===== src/rtl/updown_mmss_counter.sv =====
// MM:SS up/down time-keeping datapath: a CLK_DIV prescaler produces one count
// step per period and four BCD digits advance or retreat with carry/borrow.
module updown_mmss_counter #(
    parameter int CLK_DIV = 50000000
) (
    input  logic       clk,
    input  logic       reset,
    input  logic       up,
    input  logic       pause,
    input  logic       clear,
    output logic [3:0] sec_ones,
    output logic [3:0] sec_tens,
    output logic [3:0] min_ones,
    output logic [3:0] min_tens,
    output logic       step,
    output logic       wrap
);

    localparam int DIV_W = $clog2(CLK_DIV);
    localparam logic [DIV_W-1:0] DIV_LAST = DIV_W'(CLK_DIV - 1);

    logic [DIV_W-1:0] div;

    logic [3:0] nxt_sec_ones;
    logic [3:0] nxt_sec_tens;
    logic [3:0] nxt_min_ones;
    logic [3:0] nxt_min_tens;
    logic       nxt_wrap;

    // Next digit values for one step in the current direction; a carry or
    // borrow out of the top digit is the wrap condition.
    always_comb begin
        // NOTE: every output of this block gets a default first so no path leaves it unassigned, which would infer a latch.
        nxt_sec_ones = sec_ones;
        nxt_sec_tens = sec_tens;
        nxt_min_ones = min_ones;
        nxt_min_tens = min_tens;
        nxt_wrap     = 1'b0;
        if (up) begin
            if (sec_ones != 4'd9) begin
                nxt_sec_ones = sec_ones + 4'd1;
            end else begin
                nxt_sec_ones = 4'd0;
                if (sec_tens != 4'd5) begin
                    nxt_sec_tens = sec_tens + 4'd1;
                end else begin
                    nxt_sec_tens = 4'd0;
                    if (min_ones != 4'd9) begin
                        nxt_min_ones = min_ones + 4'd1;
                    end else begin
                        nxt_min_ones = 4'd0;
                        if (min_tens != 4'd5) begin
                            nxt_min_tens = min_tens + 4'd1;
                        end else begin
                            nxt_min_tens = 4'd0;
                            nxt_wrap     = 1'b1;
                        end
                    end
                end
            end
        end else begin
            if (sec_ones != 4'd0) begin
                nxt_sec_ones = sec_ones - 4'd1;
            end else begin
                nxt_sec_ones = 4'd9;
                if (sec_tens != 4'd0) begin
                    nxt_sec_tens = sec_tens - 4'd1;
                end else begin
                    nxt_sec_tens = 4'd5;
                    if (min_ones != 4'd0) begin
                        nxt_min_ones = min_ones - 4'd1;
                    end else begin
                        nxt_min_ones = 4'd9;
                        if (min_tens != 4'd0) begin
                            nxt_min_tens = min_tens - 4'd1;
                        end else begin
                            nxt_min_tens = 4'd5;
                            nxt_wrap     = 1'b1;
                        end
                    end
                end
            end
        end
    end

    // Pause freezes div rather than clearing it, so a resumed second keeps
    // the time it had already accumulated.
    always_ff @(posedge clk) begin
        // NOTE: sequential state uses non-blocking assignments so every register samples pre-edge values.
        if (reset || clear) begin
            div      <= '0;
            sec_ones <= 4'd0;
            sec_tens <= 4'd0;
            min_ones <= 4'd0;
            min_tens <= 4'd0;
            step     <= 1'b0;
            wrap     <= 1'b0;
        end else if (pause) begin
            step <= 1'b0;
            wrap <= 1'b0;
        end else if (div == DIV_LAST) begin
            div      <= '0;
            sec_ones <= nxt_sec_ones;
            sec_tens <= nxt_sec_tens;
            min_ones <= nxt_min_ones;
            min_tens <= nxt_min_tens;
            step     <= 1'b1;
            wrap     <= nxt_wrap;
        end else begin
            div  <= div + 1'b1;
            step <= 1'b0;
            wrap <= 1'b0;
        end
    end

endmodule


===== config.mk =====
export PLATFORM = asap7
export DESIGN_NAME = updown_mmss_counter
export DESIGN_NICKNAME = d
export VERILOG_FILES = /design/src/rtl/updown_mmss_counter.sv
export SDC_FILE = /design/constraint.sdc
export NUM_CORES = 1
export LEC_CHECK = 0
export ABC_CLOCK_PERIOD_IN_PS = 640
export BUFFER_PORTS_ARGS = -buffer_cell BUFx2_ASAP7_75t_R
export CORE_MARGIN = 1
export CORE_UTILIZATION = 56
export CORNER = WC
export CTS_CLUSTER_DIAMETER = 20
export CTS_CLUSTER_SIZE = 25
export DETAILED_ROUTE_END_ITERATION = 10
export GPL_TIMING_DRIVEN = 0
export PLACE_DENSITY = 0.77
export SLEW_MARGIN = 10
export SYNTH_ARGS = -nofsm -noshare
export SYNTH_HDL_FRONTEND = slang
export SYNTH_SLANG_ARGS = --single-unit

===== constraint.sdc =====
# times in ps, capacitances in fF
create_clock -name clk -period 640 [get_ports clk]
set_input_delay 96 -clock clk [delete_from_list [all_inputs] [get_ports clk]]
set_output_delay 96 -clock clk [all_outputs]
set_load 0.5 [all_outputs]

==> flow_metrics.py, run 1 <==
metrics = {
    "logic_synthesis": {
        "yosysTopAreaCell": "DFFHQNx1",
        "ys_warn_count": 1,
        "yosysUniqueCellTypes": 28,
        "postSynthAreaPerCell_sq_um": 0.120,
        "synth.area.top_cells": "DFFHQNx1, AND3x1, NAND2x1, OR3x1, INVx1",
        "yosysTopAreaCellShare_pct": 34.0,
        "synthCells": 313,
        "syn_nets": 318,
        "synth_area_sq_um": 37.7,
        "ys_ff_latch": 44,
        "yosysSeqAreaShare_pct": 34.0,
    },
    "power_and_ir_drop": {
        "peakVddDrop_mv": 1.05,
        "p_leak_nw": 576,
        "powerDensity_mw_per_mm2": 2470,
    },
    "layout": {
        "layout.nets": 347,
        "drive_above_1_share_pct": 32.9,
        "fillers": 369,
        "syn2layout_area_growth_pct": 10.8,
        "n_antenna_cell": 0,
        "fin_util_pct": 63.2,
    },
    "routing": {
        "wl_per_cell_microns": 1.60,
        "dr.pass1.iters": 2,
        "vias": 2761,
        "via_per_inst": 6.85,
        "drt_iter0_markers": 65,
        "ant_nets": 0,
        "drt-total-wl_microns": 643,
        "drcViolationCount": 0,
    },
    "sta": {
        "relSlewSlack_pct": 68.9,
        "hold_violations": 0,
        "finalCritPeriodShare_pct": 84.6,
        "slew_viol_final": 0,
        "grt_setup_unrepaired": "no",
        "setup_viol": 0,
        "tightest_slew_ps": 99.6,
        "fmax_mhz": 1850,
        "period_minus_slack_ps": 542,
        "finalSetupTns_ps": 0,
        "fin_worst_skew_ps": 9.71,
    },
    "critical_path": {
        "crit_type": "reg -> reg",
        "reg2reg_depth": 9,
        "cp_data_arrival_time_ps": 626,
        "r2r_slack_ps": 98,
        "required_ps": 724,
        "slowest_delay_ps": 110,
        "worst-path-max-fanout": 7,
        "path_cells": "OR5x1 -> BUFx3 -> OR4x1 -> AOI211x1 -> AND4x1 -> BUFx6f -> NAND2x1 -> OA211x2 -> BUFx6f",
        "start_kind": "register",
        "endpoint_kind": "register",
        "cpMaxStageDelayCell": "DFFHQNx1",
        "r2r_end": "min_tens[1]",
        "r2r-start": "div[0]",
        "crit_top_cell": "BUFx6f",
    },
    "die": {
        "core_sq_um": 66.0,
        "ios": 23,
        "chipWidth_microns": 10.2,
        "start_util_pct": 57.1,
        "die_area_sq_um": 104,
        "die_y_microns": 10.2,
        "rows": 30,
    },
    "clock_network": {
        "ctsResizeCount": 0,
        "postCtsHoldBufs": 0,
        "cts-buffers-inserted": 5,
        "clock_path_buffers": 2,
        "cts_root_buf": "BUFx2",
        "postCtsSetupBuffers": 0,
        "cts_sinks": 44,
        "path_clk_slew_ps": 61,
        "insertion_delay_ps": 83,
        "tritoncts": "done",
        "htreeDepth": 2,
    },
    "worst_hold_path": {
        "min-delay-start": "pause",
        "hold_depth": 3,
        "hold_class": "in -> reg",
        "timing.hold.worst_endpoint": "div[1]",
    },
    "global_route": {
        "grt_max_degree": 14,
        "grt_pass1_wl_microns": 1070,
        "grt-ovfl-total": 0,
        "first_global_vias": 2495,
        "grt.total_usage_pct": 7.91,
    },
    "run_status": {
        "status": "complete, no violations",
    },
    "placement": {
        "port_buffers": 22,
        "gp_routability_congestion": 0.543,
        "hpwl_microns": 484,
    },
    "flow_run": {
        "maxCapViolCount": 0,
    },
}
[worst max-delay path, delay by kind of cell (launching register included)]
kind / cells / cell delay, ps
and+or+nand+nor: 4 / 227
DFF: 1 / 110
AOI/OAI and AO/OA: 2 / 103
buffers and inverters: 3 / 100
[flip-flops by register name, indices dropped and copies added, names as in the netlist]
register	count
div	26
wrap	1
min_tens	4
sec_ones	4
sec_tens	4
step	1
min_ones	4
[final cells by class]
| cell class | count | area (sq um) | share of cell area (%) |
|---|---|---|---|
| Multi-Input combinational cell | 213 | 21.5 | 51.5 |
| Sequential cell | 44 | 12.8 | 30.7 |
| Buffer | 23 | 1.91 | 4.57 |
| Tap cell | 60 | 1.75 | 4.19 |
| Timing Repair Buffer | 22 | 1.60 | 3.84 |
| Inverter | 33 | 1.44 | 3.46 |
| Clock buffer | 7 | 0.642 | 1.54 |
| Clock inverter | 1 | 0.0729 | 0.175 |
[cells by family after synthesis]
family          count (synthesis)  share of synthesized area, %
simple gates                  145                          35.3
buf+inv                        56                          8.89
compound gates                 54                          15.7
flops                          44                          34.0
xor+xnor                       14                          5.99
[power breakdown]
part | switching (mW) | internal, mW
Clock | 0.0200 | 0.0131
Combinational | 0.00308 | 0.00256
Sequential | 0.000121 | 0.0637
Total | 0.0232 | 0.0794
[layer usage]
metal / wire [microns] / share of wire (%) / global-route usage, %
M7: 0 / 0 / 0
M6: 0 / 0 / 0
M5: 14 / 2.2 / 1.88
M4: 43 / 6.7 / 2.16
M3: 303 / 47 / 15.1
M2: 281 / 44 / 19.4
[cells in the final DEF (no fill, tap or decap), drive strengths merged, types with 3 or more instances in the layout]
master   n
AND5     3
AND3    28
OR4     13
OA211    9
NAND2   26
OR2     10
XNOR2    8
XOR2     6
AND4    10
DFFHQN  44
BUF     52
AO21    12
INV     34
OA21    14
OR5      5
NOR2    11
OR3     24
AOI21    3
AND2    14
AO22     3
OAI21    9
[worst max-delay path by stage]
stage / from / endpoint / slack [ps]
after global placement: pause / min_tens[1] / 88
after floorplan: div[0] / min_tens[1] / 138
after global routing: div[0] / min_tens[1] / 83
after detailed placement: pause / min_tens[1] / 86
after CTS: div[0] / min_tens[1] / 99
final: div[0] / min_tens[1] / 98
[through the flow]
stage	total power [mW]	worst slack, ps	area, sq um	hold WS, ps	std cells
6_report	0.103	98.4	41.8	47.1	403
3_5_place_dp	0.0728	85.7	41.1	85.5	395
3_3_place_gp	0.0728	87.6	41.1	82.8	395
2_1_floorplan	0.0716	138	37.7	79.8	313
4_1_cts	0.104	99.0	41.8	42.3	403
5_1_grt	0.106	82.9	41.8	39.4	403
[Yosys cell counts]
| library cell | number |
|---|---|
| AND2x2 | 14 |
| AND3x1 | 28 |
| AND4x1 | 10 |
| AND5x1 | 3 |
| AO21x1 | 12 |
| AO22x1 | 3 |
| AO32x1 | 1 |
| AOI211x1 | 2 |
| AOI21x1 | 3 |
| BUFx2 | 19 |
| BUFx3 | 1 |
| BUFx6f | 3 |
| DFFHQNx1 | 44 |
| INVx1 | 33 |
| NAND2x1 | 26 |
| NOR2x1 | 11 |
| NOR3x1 | 1 |
| OA211x2 | 9 |
| OA21x2 | 14 |
| OAI21x1 | 9 |
| OAI22x1 | 1 |
| OR2x2 | 10 |
| OR3x1 | 24 |
| OR4x1 | 13 |
| OR5x1 | 5 |
| XNOR2x1 | 1 |
| XNOR2x2 | 7 |
| XOR2x2 | 6 |
(Power assumes the default switching activity.)
==> inputs of run 2 (changes only) <==
--- a/config.mk
+++ b/config.mk
@@ -5,16 +5,17 @@
 export SDC_FILE = /design/constraint.sdc
 export NUM_CORES = 1
 export LEC_CHECK = 0
-export ABC_CLOCK_PERIOD_IN_PS = 640
+export ABC_AREA = 1
+export ABC_CLOCK_PERIOD_IN_PS = 490
 export BUFFER_PORTS_ARGS = -buffer_cell BUFx2_ASAP7_75t_R
 export CORE_MARGIN = 1
-export CORE_UTILIZATION = 56
+export CORE_UTILIZATION = 55
 export CORNER = WC
 export CTS_CLUSTER_DIAMETER = 20
 export CTS_CLUSTER_SIZE = 25
 export DETAILED_ROUTE_END_ITERATION = 10
 export GPL_TIMING_DRIVEN = 0
-export PLACE_DENSITY = 0.77
+export PLACE_DENSITY = 0.78
 export SLEW_MARGIN = 10
 export SYNTH_ARGS = -nofsm -noshare
 export SYNTH_HDL_FRONTEND = slang
==> constraint.sdc (replaced) <==
# times in ps, capacitances in fF
create_clock -name clk -period 490 [get_ports clk]
set_input_delay 73.5 -clock clk [delete_from_list [all_inputs] [get_ports clk]]
set_output_delay 73.5 -clock clk [all_outputs]
set_load 0.5 [all_outputs]
==> flow_metrics.py, run 2 <==
metrics = {
    "global_route": {
        "grt_max_degree": 12,
        "grt.total_usage_pct": 7.41,
        "first_global_vias": 2822,
        "grt-ovfl-total": 0,
        "grt_pass1_wl_microns": 1220,
    },
    "die": {
        "core_sq_um": 81.3,
        "chipWidth_microns": 11.2,
        "die_y_microns": 11.2,
        "rows": 33,
        "ios": 23,
        "start_util_pct": 56.8,
        "die_area_sq_um": 125,
    },
    "layout": {
        "most-common-layout-cells": "NOR2x1, INVx1, NAND2x1",
        "n_antenna_cell": 0,
        "drive_above_1_share_pct": 28.1,
        "layout.nets": 427,
        "regMostFlops": "div",
        "mostFrequentLayoutCell": "NOR2x1",
        "largest_reg_flops": 26,
        "syn2layout_area_growth_pct": 8.27,
    },
    "sta": {
        "slew_viol_final": 0,
        "grt_setup_unrepaired": "no",
        "period_minus_slack_ps": 429,
        "hold_violations": 0,
        "relSlewSlack_pct": 67.7,
        "setup_viol": 0,
        "fmax_mhz": 2330,
        "finalCritPeriodShare_pct": 87.6,
        "tightest_slew_ps": 103,
        "fin_worst_skew_ps": 9.89,
        "setup_slack_ps": 60.5,
        "finalSetupTns_ps": 0,
    },
    "critical_path": {
        "worst-path-max-fanout": 10,
        "crit_top_cell": "NOR2x2",
        "path_cells": "INVx1 -> NAND3x1 -> NOR2x1 -> NAND2x1 -> NOR2x2 -> NOR2x2 -> AND2x2 -> OA21x2",
        "cpMaxStageDelayCell": "DFFHQNx1",
        "r2r_end": "div[22]",
        "start_kind": "register",
        "slowest_delay_ps": 115,
        "crit_type": "reg -> reg",
        "required_ps": 557,
        "r2r-start": "div[17]",
        "endpoint_kind": "register",
        "reg2reg_depth": 8,
        "r2r_slack_ps": 61,
        "cp_data_arrival_time_ps": 496,
    },
    "flow_run": {
        "maxCapViolCount": 0,
    },
    "worst_hold_path": {
        "hold_class": "in -> reg",
        "min-delay-start": "pause",
        "timing.hold.worst_endpoint": "div[0]",
        "hold_depth": 3,
    },
    "run_status": {
        "status": "complete, no violations",
    },
    "power_and_ir_drop": {
        "peakVddDrop_mv": 0.900,
        "p_leak_nw": 633,
        "p_total_mw": 0.127,
        "powerDensity_mw_per_mm2": 2540,
    },
    "clock_network": {
        "cts_root_buf": "BUFx2",
        "cts_sinks": 44,
        "cts-buffers-inserted": 5,
        "ctsResizeCount": 0,
        "insertion_delay_ps": 82,
        "clock_path_buffers": 2,
        "tritoncts": "done",
        "postCtsSetupBuffers": 0,
        "htreeDepth": 2,
        "path_clk_slew_ps": 56,
        "postCtsHoldBufs": 0,
    },
    "routing": {
        "dr.pass1.iters": 4,
        "wl_per_cell_microns": 1.49,
        "via_per_inst": 6.34,
        "drt-total-wl_microns": 723,
        "drcViolationCount": 0,
        "drt_iter0_markers": 87,
        "vias": 3079,
        "ant_nets": 0,
    },
    "logic_synthesis": {
        "postSynthAreaPerCell_sq_um": 0.117,
        "synth.area.top_cells": "DFFHQNx1, NOR2x1, NAND2x1, AND3x1, INVx1",
        "synth_flop_cell": "DFFHQNx1",
        "ys_warn_count": 1,
        "synthArstFlopShare_pct": 0,
        "synth_most_common_cell": "NOR2x1",
        "synth_top_cells_by_count": "NOR2x1, INVx1, NAND2x1",
        "ys_ff_latch": 44,
        "synth_area_sq_um": 46.2,
        "yosysSeqAreaShare_pct": 27.8,
        "yosysTopAreaCellShare_pct": 27.8,
        "synthCells": 394,
        "yosysTopAreaCell": "DFFHQNx1",
        "yosysUniqueCellTypes": 35,
        "syn_nets": 399,
    },
    "placement": {
        "pre_cts_slack_ps": 63.7,
        "gp_routability_congestion": 0.565,
        "hpwl_microns": 588,
        "port_buffers": 21,
    },
}
==> run 2: changes by cell type after synthesis, sizes merged, moves of 9 or more <==
cell / delta
NAND3: +12
OR3: -19
OAI21: +9
OR4: -11
INV: +28
AND2: +12
NAND2: +26
NOR2: +59
BUF: -12
==> run 2: cell type report <==
class	count	area [sq um]
fill	445	31.3
multi-input combinational	278	29.3
sequential	44	12.8
inverter	61	2.93
tap	66	1.92
timing repair buffer	21	1.53
buffer	11	1.09
clock buffer	5	0.365
==> run 2: worst max path at each step <==
stage	slack (ps)	startpoint	cells after the start	endpoint
after global routing	44	div[17]	8	div[22]
after floorplan	103	div[7]	9	div[22]
final	61	div[17]	8	div[22]
after detailed placement	64	div[17]	8	div[22]
after global placement	64	div[17]	8	div[22]
after CTS	60	div[17]	8	div[22]
==> run 2: layer usage <==
layer  share of wire [%]  up-vias  GRT usage [%]  routed length, microns
M7                     0        -              0                       0
M6                     0        0              0                       0
M5                   1.4        0           1.35                      10
M4                   8.2       15           2.05                      59
M3                    48      135           14.4                     347
M2                    42     1629           18.1                     305
M1                     -     1300              -                       -
==> run 2: power by group <==
part / switching, mW / internal [mW] / total [mW]
clock: 0.0246 / 0.00826 / 0.0328
combinational: 0.00671 / 0.00352 / 0.0108
sequential: 0.000170 / 0.0831 / 0.0834
==> run 2: kinds of logic (layout without fill, tap and decap cells) <==
logic type / count (synthesis) / in the layout / synth area share [%]
compound gates: 68 / 68 / 16.3
xor+xnor: 7 / 7 / 2.43
flops: 44 / 44 / 27.8
buf+inv: 72 / 98 / 8.71
simple gates: 203 / 203 / 44.8
==> run 2: critical path, delay by kind of cell, from the launching register on <==
family,cells,cell delay (ps)
AO/OA/AOI/OAI,1,30
flip-flops,1,115
buffers and inverters,1,50
AND/OR/NAND/NOR,6,217
==> run 2: stage by stage <==
stage / cell area (sq um) / hold slack, ps / std cells / utilization (%)
2_1_floorplan: 46.2 / 88.4 / 394 / -
3_3_place_gp: 49.6 / 93.1 / 481 / 61.1
3_5_place_dp: 49.6 / 94.5 / 481 / 61.1
4_1_cts: 50.0 / 28.2 / 486 / 61.5
5_1_grt: 50.0 / 26.4 / 486 / 61.5
6_report: 50.0 / 30.2 / 486 / 61.5
==> inputs of run 3 (changes only) <==
--- a/config.mk
+++ b/config.mk
@@ -6,16 +6,16 @@
 export NUM_CORES = 1
 export LEC_CHECK = 0
 export ABC_AREA = 1
-export ABC_CLOCK_PERIOD_IN_PS = 490
+export ABC_CLOCK_PERIOD_IN_PS = 540
 export BUFFER_PORTS_ARGS = -buffer_cell BUFx2_ASAP7_75t_R
 export CORE_MARGIN = 1
-export CORE_UTILIZATION = 55
+export CORE_UTILIZATION = 56
 export CORNER = WC
 export CTS_CLUSTER_DIAMETER = 20
 export CTS_CLUSTER_SIZE = 25
 export DETAILED_ROUTE_END_ITERATION = 10
 export GPL_TIMING_DRIVEN = 0
-export PLACE_DENSITY = 0.78
+export PLACE_DENSITY = 0.76
 export SLEW_MARGIN = 10
 export SYNTH_ARGS = -nofsm -noshare
 export SYNTH_HDL_FRONTEND = slang
==> constraint.sdc (replaced) <==
# times in ps, capacitances in fF
create_clock -name clk -period 540 [get_ports clk]
set_input_delay 81 -clock clk [delete_from_list [all_inputs] [get_ports clk]]
set_output_delay 81 -clock clk [all_outputs]
set_load 0.5 [all_outputs]
==> flow_metrics.py, run 3 (synthesis results as in run 2) <==
metrics = {
    "run_status": {
        "status": "complete, no violations",
    },
    "clock_network": {
        "ctsResizeCount": 0,
        "postCtsHoldBufs": 0,
        "insertion_delay_ps": 84,
        "path_clk_slew_ps": 63,
        "cts_root_buf": "BUFx2",
        "cts-buffers-inserted": 5,
        "tritoncts": "done",
        "htreeDepth": 2,
        "cts_sinks": 44,
        "postCtsSetupBuffers": 0,
        "clock_path_buffers": 2,
    },
    "routing": {
        "wl_m3_microns": 364,
        "drt_iter0_markers": 62,
        "drt-total-wl_microns": 754,
        "ant_nets": 0,
        "wl_per_cell_microns": 1.54,
        "vias": 3079,
        "m2_length_microns": 322,
        "drcViolationCount": 0,
        "via_per_inst": 6.30,
        "m4WireLength_microns": 48,
        "dr.pass1.iters": 3,
    },
    "layout": {
        "regMostFlops": "div",
        "syn2layout_area_growth_pct": 8.84,
        "n_antenna_cell": 0,
        "most-common-layout-cells": "NOR2x1, INVx1, NAND2x1",
        "largest_reg_flops": 26,
        "drive_above_1_share_pct": 28.6,
        "mostFrequentLayoutCell": "NOR2x1",
        "layout.nets": 427,
    },
    "critical_path": {
        "start_kind": "register",
        "reg2reg_depth": 8,
        "endpoint_kind": "register",
        "r2r_slack_ps": 109,
        "r2r_end": "div[22]",
        "required_ps": 612,
        "worst-path-max-fanout": 10,
        "cp_data_arrival_time_ps": 503,
        "r2r-start": "div[17]",
        "crit_start": "div[17]",
        "crit_type": "reg -> reg",
    },
    "worst_hold_path": {
        "min-delay-start": "pause",
        "hold_depth": 3,
        "hold_class": "in -> reg",
        "timing.hold.worst_endpoint": "div[0]",
    },
    "sta": {
        "grt_setup_unrepaired": "no",
        "slew_viol_final": 0,
        "tightest_slew_ps": 106,
        "setup_viol": 0,
        "finalSetupTns_ps": 0,
        "relSlewSlack_pct": 66.8,
        "fmax_mhz": 2320,
        "fin_worst_skew_ps": 8.88,
        "finalCritPeriodShare_pct": 79.8,
        "period_minus_slack_ps": 431,
        "hold_violations": 0,
    },
    "die": {
        "ios": 23,
        "core_sq_um": 80.4,
        "die_y_microns": 11.1,
        "start_util_pct": 57.5,
        "rows": 33,
        "chipWidth_microns": 11.1,
        "die_area_sq_um": 123,
    },
    "placement": {
        "hpwl_microns": 611,
        "port_buffers": 21,
        "gp_routability_congestion": 0.568,
    },
    "power_and_ir_drop": {
        "p_sw_share_pct": 24.8,
        "peakVddDrop_mv": 1.24,
        "p_total_mw": 0.123,
        "power_frac_clock_pct": 30.2,
        "powerDensity_mw_per_mm2": 2440,
        "power_frac_seq_pct": 61.8,
        "combPwrFrac_pct": 8.0,
        "p_int_mw": 0.0915,
        "p_switching_mw": 0.0304,
        "p_leak_nw": 637,
    },
    "global_route": {
        "grt_max_degree": 13,
        "grt-ovfl-total": 0,
        "grt.total_usage_pct": 7.92,
        "grt_pass1_wl_microns": 1280,
        "first_global_vias": 2926,
    },
    "flow_run": {
        "maxCapViolCount": 0,
    },
}
[run 3: metrics by stage]
stage          std cells  utilization [%]  setup WS, ps  hold WS, ps  instance area [sq um]
2_1_floorplan        394                -           153         90.7                   46.2
3_3_place_gp         481             61.8           110         93.3                   49.6
3_5_place_dp         481             61.8           109         95.1                   49.6
4_1_cts              489             62.6           107         33.0                   50.3
5_1_grt              489             62.6          89.7         28.6                   50.3
6_report             489             62.6           109         34.3                   50.3
[run 3: power by group through the flow]
stage          registers (mW)  clock network [mW]  logic (mW)
2_1_floorplan          0.0790                   0     0.00833
3_3_place_gp           0.0790                   0     0.00984
3_5_place_dp           0.0791                   0     0.00989
4_1_cts                0.0757              0.0372     0.00991
5_1_grt                0.0758              0.0397      0.0103
6_report               0.0757              0.0370     0.00984
[run 3: worst max-delay path by stage]
stage | depth (start not counted) | endpoint | slack (ps)
3_3_place_gp | 8 | div[22] | 110
6_report | 8 | div[22] | 109
3_5_place_dp | 8 | div[22] | 109
5_1_grt | 9 | div[22] | 90
2_1_floorplan | 9 | div[22] | 153
4_1_cts | 9 | div[22] | 107
[run 3: per-layer routing]
metal	track usage (%)	share of wire [%]	vias up
M2	18.8	43	1646
M5	2.22	2.4	0
M4	1.77	6.4	18
M3	15.7	48	112
M1	-	-	1303
M7	0	0	-
M6	0	0	0
[run 3: area by class of cell]
| class | count | area, sq um |
|---|---|---|
| fillers | 450 | 30.1 |
| multi-input cells | 278 | 29.3 |
| flip-flops and latches | 44 | 12.8 |
| inverters | 61 | 2.93 |
| well taps | 66 | 1.92 |
| repair buffers | 21 | 1.53 |
| plain buffers | 11 | 1.09 |
| clock buffers | 8 | 0.627 |
[run 3: worst max-delay path, stage by stage, from the launching register on]
cell and delay [ps]:
DFFHQNx1 117, INVx1 50, NAND3x1 37, NOR2x1 25
NAND2x1 28, NOR2x2 37, NOR2x2 47, AND2x2 44
OA21x2 30
